--- config.mk ---
export PLATFORM = ihp-sg13g2
export DESIGN_NAME = vga_timing_gen
export DESIGN_NICKNAME = d
export VERILOG_FILES = /design/src/rtl/vga_timing_gen.sv
export SDC_FILE = /design/constraint.sdc
export NUM_CORES = 1
export LEC_CHECK = 0
export ABC_AREA = 1
export BUFFER_PORTS_ARGS = -buffer_cell sg13g2_buf_2
export CORE_MARGIN = 30
export CORE_UTILIZATION = 45
export DETAILED_ROUTE_END_ITERATION = 10
export PLACE_DENSITY = 0.79
export SYNTH_ARGS = -nofsm -noshare
export SYNTH_HDL_FRONTEND = slang
export SYNTH_SLANG_ARGS = --single-unit
--- constraint.sdc ---
create_clock -name vga_clk -period 1.9 [get_ports vga_clk]
set_input_delay 0.19 -clock vga_clk [delete_from_list [all_inputs] [get_ports vga_clk]]
set_output_delay 0.19 -clock vga_clk [all_outputs]
set_load 0.01 [all_outputs]
--- src/rtl/vga_timing_gen.sv ---
// rtl/vga_timing_gen.sv - 640x480@60 raster timing with sync, blank, frame pulses and tile fields
module vga_timing_gen #(
    parameter int H_VISIBLE = 640,
    parameter int H_FRONT   = 16,
    parameter int H_SYNC    = 96,
    parameter int H_BACK    = 48,
    parameter int V_VISIBLE = 480,
    parameter int V_FRONT   = 10,
    parameter int V_SYNC    = 2,
    parameter int V_BACK    = 33
) (
    input  logic        vga_clk,
    input  logic        reset,
    output logic [9:0]  DrawX,
    output logic [9:0]  DrawY,
    output logic        hs,
    output logic        vs,
    output logic        blank,
    output logic        frame_start,
    output logic        vblank_start,
    output logic [15:0] frame_count,
    output logic [4:0]  tile_col,
    output logic [4:0]  tile_row,
    output logic [4:0]  tile_px,
    output logic [4:0]  tile_py
);

    localparam int H_TOTAL = H_VISIBLE + H_FRONT + H_SYNC + H_BACK;
    localparam int V_TOTAL = V_VISIBLE + V_FRONT + V_SYNC + V_BACK;

    localparam logic [9:0] H_LAST     = 10'(H_TOTAL - 1);
    localparam logic [9:0] V_LAST     = 10'(V_TOTAL - 1);
    localparam logic [9:0] H_VIS      = 10'(H_VISIBLE);
    localparam logic [9:0] V_VIS      = 10'(V_VISIBLE);
    localparam logic [9:0] HS_START   = 10'(H_VISIBLE + H_FRONT);
    localparam logic [9:0] HS_END     = 10'(H_VISIBLE + H_FRONT + H_SYNC);
    localparam logic [9:0] VS_START   = 10'(V_VISIBLE + V_FRONT);
    localparam logic [9:0] VS_END     = 10'(V_VISIBLE + V_FRONT + V_SYNC);

    logic [9:0]  r_hcnt;
    logic [9:0]  r_vcnt;
    logic        r_hs;
    logic        r_vs;
    logic        r_blank;
    logic        r_frame_start;
    logic        r_vblank_start;
    logic [15:0] r_frame_count;

    logic        w_h_wrap;
    logic [9:0]  w_hnext;
    logic [9:0]  w_vnext;
    logic        w_vblank_next;

    // Decode everything from the next position so every output lines up with DrawX/DrawY.
    assign w_h_wrap      = (r_hcnt == H_LAST);
    assign w_hnext       = w_h_wrap ? 10'd0 : r_hcnt + 10'd1;
    assign w_vnext       = w_h_wrap ? ((r_vcnt == V_LAST) ? 10'd0 : r_vcnt + 10'd1) : r_vcnt;
    assign w_vblank_next = (w_hnext == 10'd0) && (w_vnext == V_VIS);

    always_ff @(posedge vga_clk) begin
        if (reset) begin
            r_hcnt         <= H_LAST;
            r_vcnt         <= V_LAST;
            r_hs           <= 1'b1;
            r_vs           <= 1'b1;
            r_blank        <= 1'b0;
            r_frame_start  <= 1'b0;
            r_vblank_start <= 1'b0;
            r_frame_count  <= 16'd0;
        end else begin
            r_hcnt         <= w_hnext;
            r_vcnt         <= w_vnext;
            r_hs           <= !((w_hnext >= HS_START) && (w_hnext < HS_END));
            r_vs           <= !((w_vnext >= VS_START) && (w_vnext < VS_END));
            r_blank        <= (w_hnext < H_VIS) && (w_vnext < V_VIS);
            r_frame_start  <= (w_hnext == 10'd0) && (w_vnext == 10'd0);
            r_vblank_start <= w_vblank_next;
            if (w_vblank_next) begin
                r_frame_count <= r_frame_count + 16'd1;
            end
        end
    end

    assign DrawX        = r_hcnt;
    assign DrawY        = r_vcnt;
    assign hs           = r_hs;
    assign vs           = r_vs;
    assign blank        = r_blank;
    assign frame_start  = r_frame_start;
    assign vblank_start = r_vblank_start;
    assign frame_count  = r_frame_count;
    assign tile_col     = r_hcnt[9:5];
    assign tile_px      = r_hcnt[4:0];
    assign tile_row     = r_vcnt[9:5];
    assign tile_py      = r_vcnt[4:0];

endmodule
== Word level (Yosys, flattened, before mapping) ==
Index checks and enable logic that the tools add are counted.
Word-level totals
  register bits after elaboration: 41
  bits of input ports: 2
  output and inout port bits: 61
  logic and storage cells: 32
Operators by class
  $add $sub $neg: 3
  $lt $le $gt $ge: 6
  eq/ne operators: 3
  muxes and demuxes: 3
  reductions and logical operators: 9
Operators with widths (number)
  2-to-1 mux 10 bit: 3
  adder 10 x 1 -> 10 bit (second input constant): 2
  == test 10 bit (second input constant): 2
  logical NOT 10 bit: 2
  less-than comparator 10 bit (second input constant): 2
  less-than comparator 10 x 9 -> 1 bit (second input constant): 2
  adder 16 x 1 -> 16 bit (second input constant): 1
  == test 10 x 9 -> 1 bit (second input constant): 1
  >= comparator 10 bit (second input constant): 1
  >= comparator 10 x 9 -> 1 bit (second input constant): 1
  logical AND 1 bit: 5
  logical NOT 1 bit: 2

== Longest topological paths before layout ==
Gate-level depths: netlist of the first run.
  word-level depth: 6
  gate-level depth with buffers: 16
  mapped depth without buffers: 16

== Worst setup path before layout of the first run ==
OpenSTA, ideal clock, no wires.
  kind: reg2reg
  start point: reg r_hcnt[0], in the netlist DrawX[0]
  end point: reg r_frame_count[13], in the netlist frame_count[13]
  library setup time: 123 ps
  data arrival time: 1476 ps
  required time: 1777 ps
  slack: 302 ps
  cell stages (with the launch flop): 12
  buffers on the path: 0
  period minus slack after synthesis: 1598 ps
  cell sequence: dfrbpq_1 > nand2_2 > nor3_2 > nand3_1 > nor2_1 > nand2_1 > xnor2_1 > nand3_1 > a21oi_2 > nand2_2 > nand2_1 > a21oi_1
Between the ends
  longest elaborated chain between the ends: 4
  elaborated cells between the ends (all ways): 7
Ends and longest elaborated chain
  start, declared: line 40  | logic [9:0] r_hcnt;
  start signal, assigned: line 71  | r_hcnt <= w_hnext;
  adder 10 x 1 -> 10 bit / == test 10 bit (equally long branches): line 56, 55
  2-to-1 mux 10 bit (on tied branches): line 56, 57
  logical NOT 10 bit / == test 10 x 9 -> 1 bit (equally long branches): line 58  | assign w_vblank_next = (w_hnext == 10'd0) && (w_vnext == V_VIS);
  logical AND 1 bit (*): line 58
  end signal, assigned: line 79  | r_frame_count <= r_frame_count + 16'd1;
  end, declared: line 47  | logic [15:0] r_frame_count;
Every way passes the cells marked *; elsewhere a longest branch is shown, timed or not.
A chain may end at the register's enable or synchronous reset.

== Final worst setup path of the first run ==
  start point: reg r_hcnt[0], in the netlist DrawX[0]
  end point: reg r_frame_count[11], in the netlist frame_count[11]
Same word-level chain as after synthesis.

==> flow_metrics.env, run 1 <==
export IMPL_tightest_slew_ns=0.2457
export IMPL_ys_flop_type="dfrbpq_1"
export IMPL_synth_cell_type_count=27
export IMPL_hold_path_class="input port to flop"
export IMPL_r2r_end="frame_count[11]"
export IMPL_drc=0
export IMPL_timing_hold_ws_ns=0.1419
export IMPL_maxSlewViolCount=0
export IMPL_routed_via_density=5.004
export IMPL_fin_cells=445
export IMPL_firstDrtPassIters=4
export IMPL_place_area_sq_mm=0.005133
export IMPL_rr_worst_depth=13
export IMPL_yosys_register_bits=41
export IMPL_final_util=0.5656
export IMPL_setup_tns_ns=0
export IMPL_status="finished, final reports clean"
export IMPL_worst_slack_ns=0.1274
export IMPL_p_total_mw=2.017
export IMPL_yosysWarnings=1
export IMPL_cts_tree="done"
export IMPL_slew_headroom=0.9020
export IMPL_startpoint_type="flop"
export IMPL_crit_type="flop to flop"
export IMPL_arrival_ns=1.88
export IMPL_finalCritPeriodShare=0.9330
export IMPL_die_h_um=158.5
export IMPL_use_metal2=0.1255
export IMPL_antenna_left=0
export IMPL_end_kind="flop"
export IMPL_drtIter0Drc=146
export IMPL_dp_final_hpwl_um=7501
export IMPL_critPathMaxFanout=7
export IMPL_hp_start="reset"
export IMPL_clkTransAtPathRegs_ns=0.05
export IMPL_p_leak_nw=280.8
export IMPL_grt_pass1_vias=2128
export IMPL_nets=442
export IMPL_synth_avg_cell_area_sq_um=13.53
export IMPL_cap_viol_max_count=0
export IMPL_gr_usage_metal4=0
export IMPL_taps=0
export IMPL_cts_max_level=3
export IMPL_cts_root_buffer="buf_4"
export IMPL_synth_area_leaders="dfrbpq_1 (46%), nand2_1 (12%), nor2_1 (6.8%), nand3_1 (6.0%), inv_1 (4.2%)"
export IMPL_top_usage_layer="Metal2"
export IMPL_grt_pass1_wl_um=13720
export IMPL_groute_usage_overall=0.04820
export IMPL_clock_skew_ns=0.005316
export IMPL_hold_viol_final=0
export IMPL_wire_per_inst_um=20.76
export IMPL_dr_total_vias=2227
export IMPL_drive_gt1_frac=0.2157
export IMPL_core_area_sq_mm=0.009624
export IMPL_die_x_um=158.5
export IMPL_pin_count=63
export IMPL_drv_fanout=0
export IMPL_min_period_ns=1.773
export IMPL_post_place_ws_ns=0.09966
export IMPL_layout_common_cells="nand2_1 (72), buf_2 (65), tiehi (41), inv_1 (41)"
export IMPL_r2r_start="DrawX[0]"
export IMPL_gp_congestion=0.5044
export IMPL_fmax_ghz=0.5641
export IMPL_clockBufferDepth=2
export IMPL_io_buffers=62
export IMPL_p_per_area_mw_per_mm2=370.5
export IMPL_routed_wl_um=9237
export IMPL_numCtsBuffers=9
export IMPL_finalSetupViolCount=0
export IMPL_yosysSeqAreaShare=0.4597
export IMPL_netlist_area_sq_mm=0.004369
export IMPL_synth_cells=323
export IMPL_grt_max_degree=9
export IMPL_design_area_sq_mm=0.005443
export IMPL_hold_path_depth=2
export IMPL_grt_ovfl_total=0
export IMPL_start_util=0.4540
export IMPL_required_ns=2.00
export IMPL_ff2ff_setup_slack_ns=0.13
export IMPL_final_common_cell="nand2_1"
export IMPL_synth_top_area_frac=0.4597
export IMPL_cts_sinks=41
export IMPL_n_antenna_cell=0
export IMPL_die_area_sq_mm=0.02513
export IMPL_clock_latency_ns=0.23
export IMPL_syn2layout_area_growth_pct=24.58
export IMPL_hold_path_end="DrawX[6]"
export IMPL_peakVddDrop_mv=4.523
export IMPL_antenna_found_initial=0
export IMPL_dp_cells=416
export IMPL_core_rowCount=26
export IMPL_gr_usage_metal3=0.07323
export IMPL_synth_top_area_cell="dfrbpq_1"
-- worst max-delay path, stage by stage, from the launching register on --
cell	delay (ns)
dfrbpq_1	0.24
nand3_1	0.15
nor3_2	0.18
nand2_2	0.12
nor2_1	0.11
nand3_1	0.12
nand2b_1	0.07
nor2b_1	0.21
inv_1	0.09
nand3_1	0.10
nor2_2	0.11
nand2_1	0.05
nand2_1	0.05
nor2_1	0.06
-- power breakdown --
| part | switching [mW] | total (mW) | internal [mW] |
|---|---|---|---|
| Clock | 0.208 | 0.394 | 0.185 |
| Sequential | 0.0285 | 1.23 | 1.20 |
| Combinational | 0.243 | 0.394 | 0.151 |
-- worst max path at each step --
stage                     slack, ns      from         endpoint
after floorplan                0.30  DrawX[0]  frame_count[13]
after global placement         0.15  DrawX[0]   frame_count[0]
after detailed placement        0.1  DrawX[0]   frame_count[6]
after CTS                      0.08  DrawX[0]   frame_count[6]
after global routing          -0.01  DrawX[4]   frame_count[7]
final                          0.13  DrawX[0]  frame_count[11]
-- kinds of logic (layout without fill, tap and decap cells) --
family	Yosys count	after routing	synth area share
xor gates and xnor gates	14	14	0.04651
and+or+nand+nor	185	185	0.3526
other	1	41	0.001661
DFF	41	41	0.4597
buffers and inverters	58	140	0.08762
AOI/OAI and AO/OA	24	24	0.05191
-- registers in the layout, summed over array words and instances (netlist names) --
name and flops:
DrawY 10, frame_count 16, DrawX 10, vs 1, hs 1, frame_start 1, vblank_start 1, blank 1
-- area by class of cell --
class	count	area (sq um)
Multi-Input combinational cell	223	1978
Sequential cell	41	2010
Clock buffer	9	130.6
Inverter	35	192.3
Tie cell	41	297.6
Timing Repair Buffer	89	796.5
Fill cell	568	4180
Clock inverter	7	38.10
-- synth_stat cells (2+ instances only) --
library cell  instances
nor2b_1               8
nor2_1               41
xnor2_1              12
nor3_1                6
a21oi_1              19
nand2_1              73
dfrbpq_1             41
inv_1                34
nor2b_2               2
nor2_2                4
xor2_1                2
nand4_1               6
buf_1                21
nand2_2               5
nor3_2                4
nand3_1              29
nand2b_1              4
o21ai_1               3
-- layer usage --
layer	wire, um	vias up
Metal1	-	1232
Metal2	5136	948
Metal3	3775	47
Metal4	325	0
Metal5	0	-
-- what timing repair did --
| item | in CTS | in global routing |
|---|---|---|
| setup buffers | 0 | 13 |
| setup endpoints to repair | 0 | 16 |
| hold buffers | 0 | 0 |
| gates resized for setup | 0 | 5 |
Note: power is estimated with default switching activity, not from simulation.
==> run 2, diff against run 1 <==
- REMOVE_ABC_BUFFERS: default -> 1
==> flow_metrics.env, run 2 (same netlist as run 1, synthesis figures left out) <==
export IMPL_p_per_area_mw_per_mm2=369.2
export IMPL_postCtsHoldBufs=0
export IMPL_clkTransAtPathRegs_ns=0.05
export IMPL_min_period_ns=1.813
export IMPL_startpoint_type="flop"
export IMPL_post_place_ws_ns=-0.03434
export IMPL_pin_count=63
export IMPL_hold_viol_final=0
export IMPL_dp_final_hpwl_um=7436
export IMPL_clock_latency_ns=0.23
export IMPL_core_area_sq_mm=0.009624
export IMPL_end_kind="flop"
export IMPL_clock_power_share=0.194
export IMPL_p_leak_nw=277.7
export IMPL_combPwrFrac=0.192
export IMPL_io_buffers=62
export IMPL_die_h_um=158.5
export IMPL_final_common_cell="nand2_1"
export IMPL_start_util=0.4540
export IMPL_fillers=576
export IMPL_cap_viol_max_count=0
export IMPL_maxSlewViolCount=0
export IMPL_die_x_um=158.5
export IMPL_layout_common_cells="nand2_1 (71), buf_2 (66), tiehi (41), inv_1 (41), nor2_1 (39)"
export IMPL_drtIter0Drc=168
export IMPL_finalSetupViolCount=0
export IMPL_cts_root_buffer="buf_4"
export IMPL_numCtsBuffers=9
export IMPL_switching_share=0.2377
export IMPL_clock_skew_ns=0.01016
export IMPL_drive_gt1_frac=0.2254
export IMPL_die_area_sq_mm=0.02513
export IMPL_required_ns=2.00
export IMPL_peakVddDrop_mv=4.268
export IMPL_seqPwrFrac=0.613
export IMPL_groute_usage_overall=0.04917
export IMPL_crit_type="flop to flop"
export IMPL_slew_headroom=0.9134
export IMPL_routed_via_density=5.096
export IMPL_syn2layout_area_growth_pct=25.04
export IMPL_worst_slack_ns=0.08651
export IMPL_critPathMaxFanout=5
export IMPL_p_int_mw=1.537
export IMPL_routed_wl_um=9342
export IMPL_n_antenna_cell=0
export IMPL_nets=445
export IMPL_rsz0062_at_grt="yes"
export IMPL_firstDrtPassIters=4
export IMPL_grt_pass1_wl_um=14260
export IMPL_hold_path_class="input port to flop"
export IMPL_grt_ovfl_total=0
export IMPL_largest_register_ffs=16
export IMPL_dr_total_vias=2283
export IMPL_antenna_found_initial=0
export IMPL_cts_tree="done"
export IMPL_tightest_slew_ns=0.2171
export IMPL_finalCritPeriodShare=0.9545
export IMPL_grt_max_degree=9
export IMPL_clockBufferDepth=2
export IMPL_wire_per_inst_um=20.85
export IMPL_fmax_ghz=0.5514
export IMPL_core_rowCount=26
export IMPL_cts_sinks=41
export IMPL_drv_fanout=0
export IMPL_drc=0
export IMPL_timing_hold_ws_ns=0.1613
export IMPL_grt_pass1_vias=2239
export IMPL_status="finished, final reports clean"
export IMPL_p_total_mw=2.017
export IMPL_gp_congestion=0.5224
export IMPL_arrival_ns=1.91
export IMPL_cts_max_level=3
export IMPL_antenna_left=0
export IMPL_net_switching_power_mw=0.4794
export IMPL_taps=0
## run 2: cell count changes in the layout (fill, tap and decap cells not counted), sizes merged
cell	before	now
buf	98	101
## run 2: final timing paths
| kind | start | endpoint | slack, ns | depth (start not counted) |
|---|---|---|---|---|
| min | reset | frame_count[5] | 0.16 | 2 |
| min reg2reg | frame_count[4] | frame_count[4] | 0.30 | 2 |
| max | DrawX[4] | frame_count[13] | 0.09 | 15 |
| max reg2reg | DrawX[4] | frame_count[13] | 0.09 | 15 |
## run 2: metrics by stage
| step | TNS [ns] | cell area [sq um] | utilization | instances |
|---|---|---|---|---|
| finish | 0 | 5463 | 0.5677 | 448 |
| global route | -0.8920 | 5463 | 0.5677 | 448 |
| CTS | 0 | 5365 | 0.5575 | 438 |
| detailed placement | -0.1046 | 5118 | 0.5319 | 414 |
| global placement | 0 | 5118 | 0.5319 | 414 |
| floorplan | 0 | 4469 | - | 340 |
## run 2: timing repair
action | in CTS | in global routing
setup endpoints to repair | 16 | 18
setup buffers | 8 | 10
pin swaps | 3 | 5
gates resized for setup | 0 | 10
## run 2: cell type report
cell class | count | area [sq um] | area share
clock buffer | 9 | 130.6 | 0.02391
clock inverter | 7 | 38.10 | 0.006974
inverter | 35 | 192.3 | 0.03520
multi-input combinational | 223 | 1985 | 0.3633
sequential | 41 | 2016 | 0.3690
tie | 41 | 297.6 | 0.05447
timing repair buffer | 92 | 803.8 | 0.1471
## run 2: per-layer routing
| layer | vias to the layer above | wire length (um) | share of wire | track usage |
|---|---|---|---|---|
| Metal5 | - | 8 | 0.00086 | 0 |
| Metal4 | 2 | 285 | 0.031 | 0 |
| Metal3 | 69 | 3818 | 0.41 | 0.07609 |
| Metal2 | 970 | 5229 | 0.56 | 0.1262 |
| Metal1 | 1242 | - | - | - |
## run 2: critical path, stage by stage (launching register included)
cell      delay, ns
dfrbpq_1       0.22
inv_1          0.08
nor2_2         0.08
nor2b_2        0.16
buf_1          0.10
nand2_2        0.08
nand2_1        0.07
nand2_1        0.07
nor2_1         0.08
nand2_1        0.11
nor2b_2        0.08
nand3_1        0.10
nor3_2         0.16
buf_1          0.14
nand3_1        0.10
a21oi_1        0.09
## run 2: power by group through the flow
stage	clock network (mW)	registers, mW	logic, mW
after global placement	0	1.25	0.362
after CTS	0.409	1.23	0.372
after floorplan	0	1.26	0.215
after detailed placement	0	1.25	0.367
after global routing	0.441	1.24	0.430
final	0.392	1.24	0.388
==> run 3, diff against run 2 <==
- ABC_AREA: 1 -> default
==> flow_metrics.env, run 3 <==
export IMPL_core_rowCount=25
export IMPL_io_buffers=62
export IMPL_clock_latency_ns=0.24
export IMPL_cts_tree="done"
export IMPL_yosysMostFrequentCell="dfrbpq_1"
export IMPL_worstPathCellList="nand4_1 > nor4_2 > nand4_1 > a221oi_1 > and4_2 > buf_2 > nand4_1 > mux2_1"
export IMPL_yosysWarnings=1
export IMPL_antenna_left=0
export IMPL_fillers=531
export IMPL_groute_usage_overall=0.04926
export IMPL_ff2ff_setup_slack_ns=0.12
export IMPL_fin_cells=404
export IMPL_synth_compound_area_share=0.1358
export IMPL_routed_wl_um=9036
export IMPL_p_total_mw=1.959
export IMPL_gp_congestion=0.5495
export IMPL_antenna_found_initial=0
export IMPL_synth_comb_area_leader="simple AND/OR/NAND/NOR gates"
export IMPL_cp_slowest_cell="and4_2"
export IMPL_synth_cell_type_count=31
export IMPL_core_area_sq_mm=0.009208
export IMPL_firstDrtPassIters=4
export IMPL_clock_skew_ns=0.008062
export IMPL_synth_area_leaders="dfrbpq_1 (47%), o21ai_1 (4.8%), a21oi_1 (4.6%), nor2_1 (4.5%), buf_1 (3.9%)"
export IMPL_synth_avg_cell_area_sq_um=15.46
export IMPL_finalCritPeriodShare=0.9374
export IMPL_required_ns=2.01
export IMPL_numCtsBuffers=9
export IMPL_grt_pass1_vias=2192
export IMPL_final_util=0.5779
export IMPL_synth_cells=279
export IMPL_p_per_area_mw_per_mm2=368.0
export IMPL_nets=401
export IMPL_synth_simple_area_share=0.2620
export IMPL_die_x_um=157.9
export IMPL_peakVddDrop_mv=4.384
export IMPL_maxSlewViolCount=0
export IMPL_clkTransAtPathRegs_ns=0.05
export IMPL_fmax_ghz=0.5615
export IMPL_drv_fanout=0
export IMPL_ys_flop_type="dfrbpq_1"
export IMPL_final_common_cell="buf_2"
export IMPL_end_kind="flop"
export IMPL_dr_total_vias=2178
export IMPL_rr_worst_depth=8
export IMPL_crit_type="flop to flop"
export IMPL_grt_max_degree=9
export IMPL_start_util=0.4686
export IMPL_routed_via_density=5.391
export IMPL_die_area_sq_mm=0.02494
export IMPL_hp_start="reset"
export IMPL_hold_path_depth=2
export IMPL_synth_top_area_cell="dfrbpq_1"
export IMPL_critPathMaxFanout=5
export IMPL_drive_gt1_frac=0.2129
export IMPL_dp_cells=376
export IMPL_slew_headroom=0.9147
export IMPL_finalSetupViolCount=0
export IMPL_taps=0
export IMPL_yosysSeqAreaShare=0.4655
export IMPL_drtIter0Drc=135
export IMPL_die_h_um=157.9
export IMPL_r2r_end="frame_count[15]"
export IMPL_clockBufferDepth=2
export IMPL_muxShareOfSynthArea=0.008411
export IMPL_worst_path_largest_cell_delay_ns=0.26
export IMPL_arrival_ns=1.90
export IMPL_largest_register_ffs=16
export IMPL_startpoint_type="flop"
export IMPL_hold_path_end="DrawY[1]"
export IMPL_wire_per_inst_um=22.37
export IMPL_dp_final_hpwl_um=7268
export IMPL_cap_viol_max_count=0
export IMPL_grt_pass1_wl_um=13560
export IMPL_r2r_start="DrawX[2]"
export IMPL_hold_path_class="input port to flop"
export IMPL_tightest_slew_ns=0.2138
export IMPL_cts_sinks=41
export IMPL_cts_root_buffer="buf_4"
export IMPL_synth_common_cells="dfrbpq_1 (41), nor2_1 (27), buf_1 (23), o21ai_1 (23), a21oi_1 (22)"
export IMPL_layout_common_cells="buf_2 (65), tiehi (41), dfrbpq_1 (37)"
export IMPL_n_antenna_cell=0
export IMPL_syn2layout_area_growth_pct=23.34
export IMPL_min_period_ns=1.781
export IMPL_yosys_register_bits=41
export IMPL_rsz0062_at_grt="no"
export IMPL_netlist_area_sq_mm=0.004315
export IMPL_setup_tns_ns=0
export IMPL_cts_max_level=3
export IMPL_drc=0
export IMPL_status="finished, final reports clean"
export IMPL_synth_xor_area_frac=0.03701
export IMPL_grt_ovfl_total=0
export IMPL_synth_top_area_frac=0.4655
export IMPL_p_leak_nw=261.4
export IMPL_crit_top_cell="nand4_1"
export IMPL_pin_count=63
export IMPL_hold_viol_final=0
==> run 3: changes by cell type after synthesis, sizes merged, moves of 7 or more <==
cell   delta
nor2     -18
a21o      +9
and4      +7
xnor2     -7
buf       +7
nand3    -14
o21ai    +20
nand2    -58
inv      -20
==> run 3: power by group <==
part / switching [mW] / internal, mW
combinational: 0.201 / 0.136
sequential: 0.0296 / 1.20
clock: 0.207 / 0.185
==> run 3: metrics by stage <==
step,area [sq um],hold slack [ns],worst slack (ns)
finish,5322,0.1314,0.1190
detailed placement,5048,0.3335,0.05339
CTS,5216,0.1332,0.01819
global route,5322,0.1388,0.01174
global placement,5048,0.3090,0.1374
floorplan,4300,0.2427,-0.2204
==> run 3: layout make-up <==
class,instances,area (sq um),area share
flip-flops and latches,41,2016,0.3788
inverters,15,81.65,0.01534
multi-input cells,192,1914,0.3597
tie cells,41,297.6,0.05592
clock buffers,9,130.6,0.02455
clock inverters,7,38.10,0.007160
repair buffers,99,843.7,0.1585
==> run 3: kinds of logic after synthesis <==
kind of cell              Yosys count
other                               1
and+or+nand+nor                   120
buffers and inverters              45
AOI/OAI and AO/OA                  59
xor gates and xnor gates           11
DFF                                41
muxes                               2
==> run 3: worst max-delay path, delay by kind of cell, from the launching register on <==
kind                   cells  cell delay (ns)
multiplexers               1             0.16
AND/OR/NAND/NOR            5             0.95
buffers and inverters      1             0.10
flip-flops                 1             0.22
AO/OA/AOI/OAI              1             0.23
==> run 3: metal layers <==
layer | GRT usage | share of wire | routed length (um)
Metal3 | 0.07591 | 0.42 | 3829
Metal2 | 0.1270 | 0.56 | 5042
Metal4 | 0 | 0.018 | 164
Metal5 | 0 | 0 | 0
==> run 3: what timing repair did <==
action	CTS	global route
hold buffers	0	0
setup buffers	0	12
setup endpoints to repair	0	14
resized for setup	0	7
==> run 3: worst max-delay path by stage <==
stage / to / depth (start not counted) / start
after floorplan: frame_count[3] / 7 / DrawX[8]
after global placement: frame_count[3] / 9 / DrawX[0]
after detailed placement: frame_count[10] / 8 / DrawX[0]
after CTS: frame_count[3] / 9 / DrawX[0]
after global routing: frame_count[3] / 9 / DrawX[2]
final: frame_count[15] / 8 / DrawX[2]
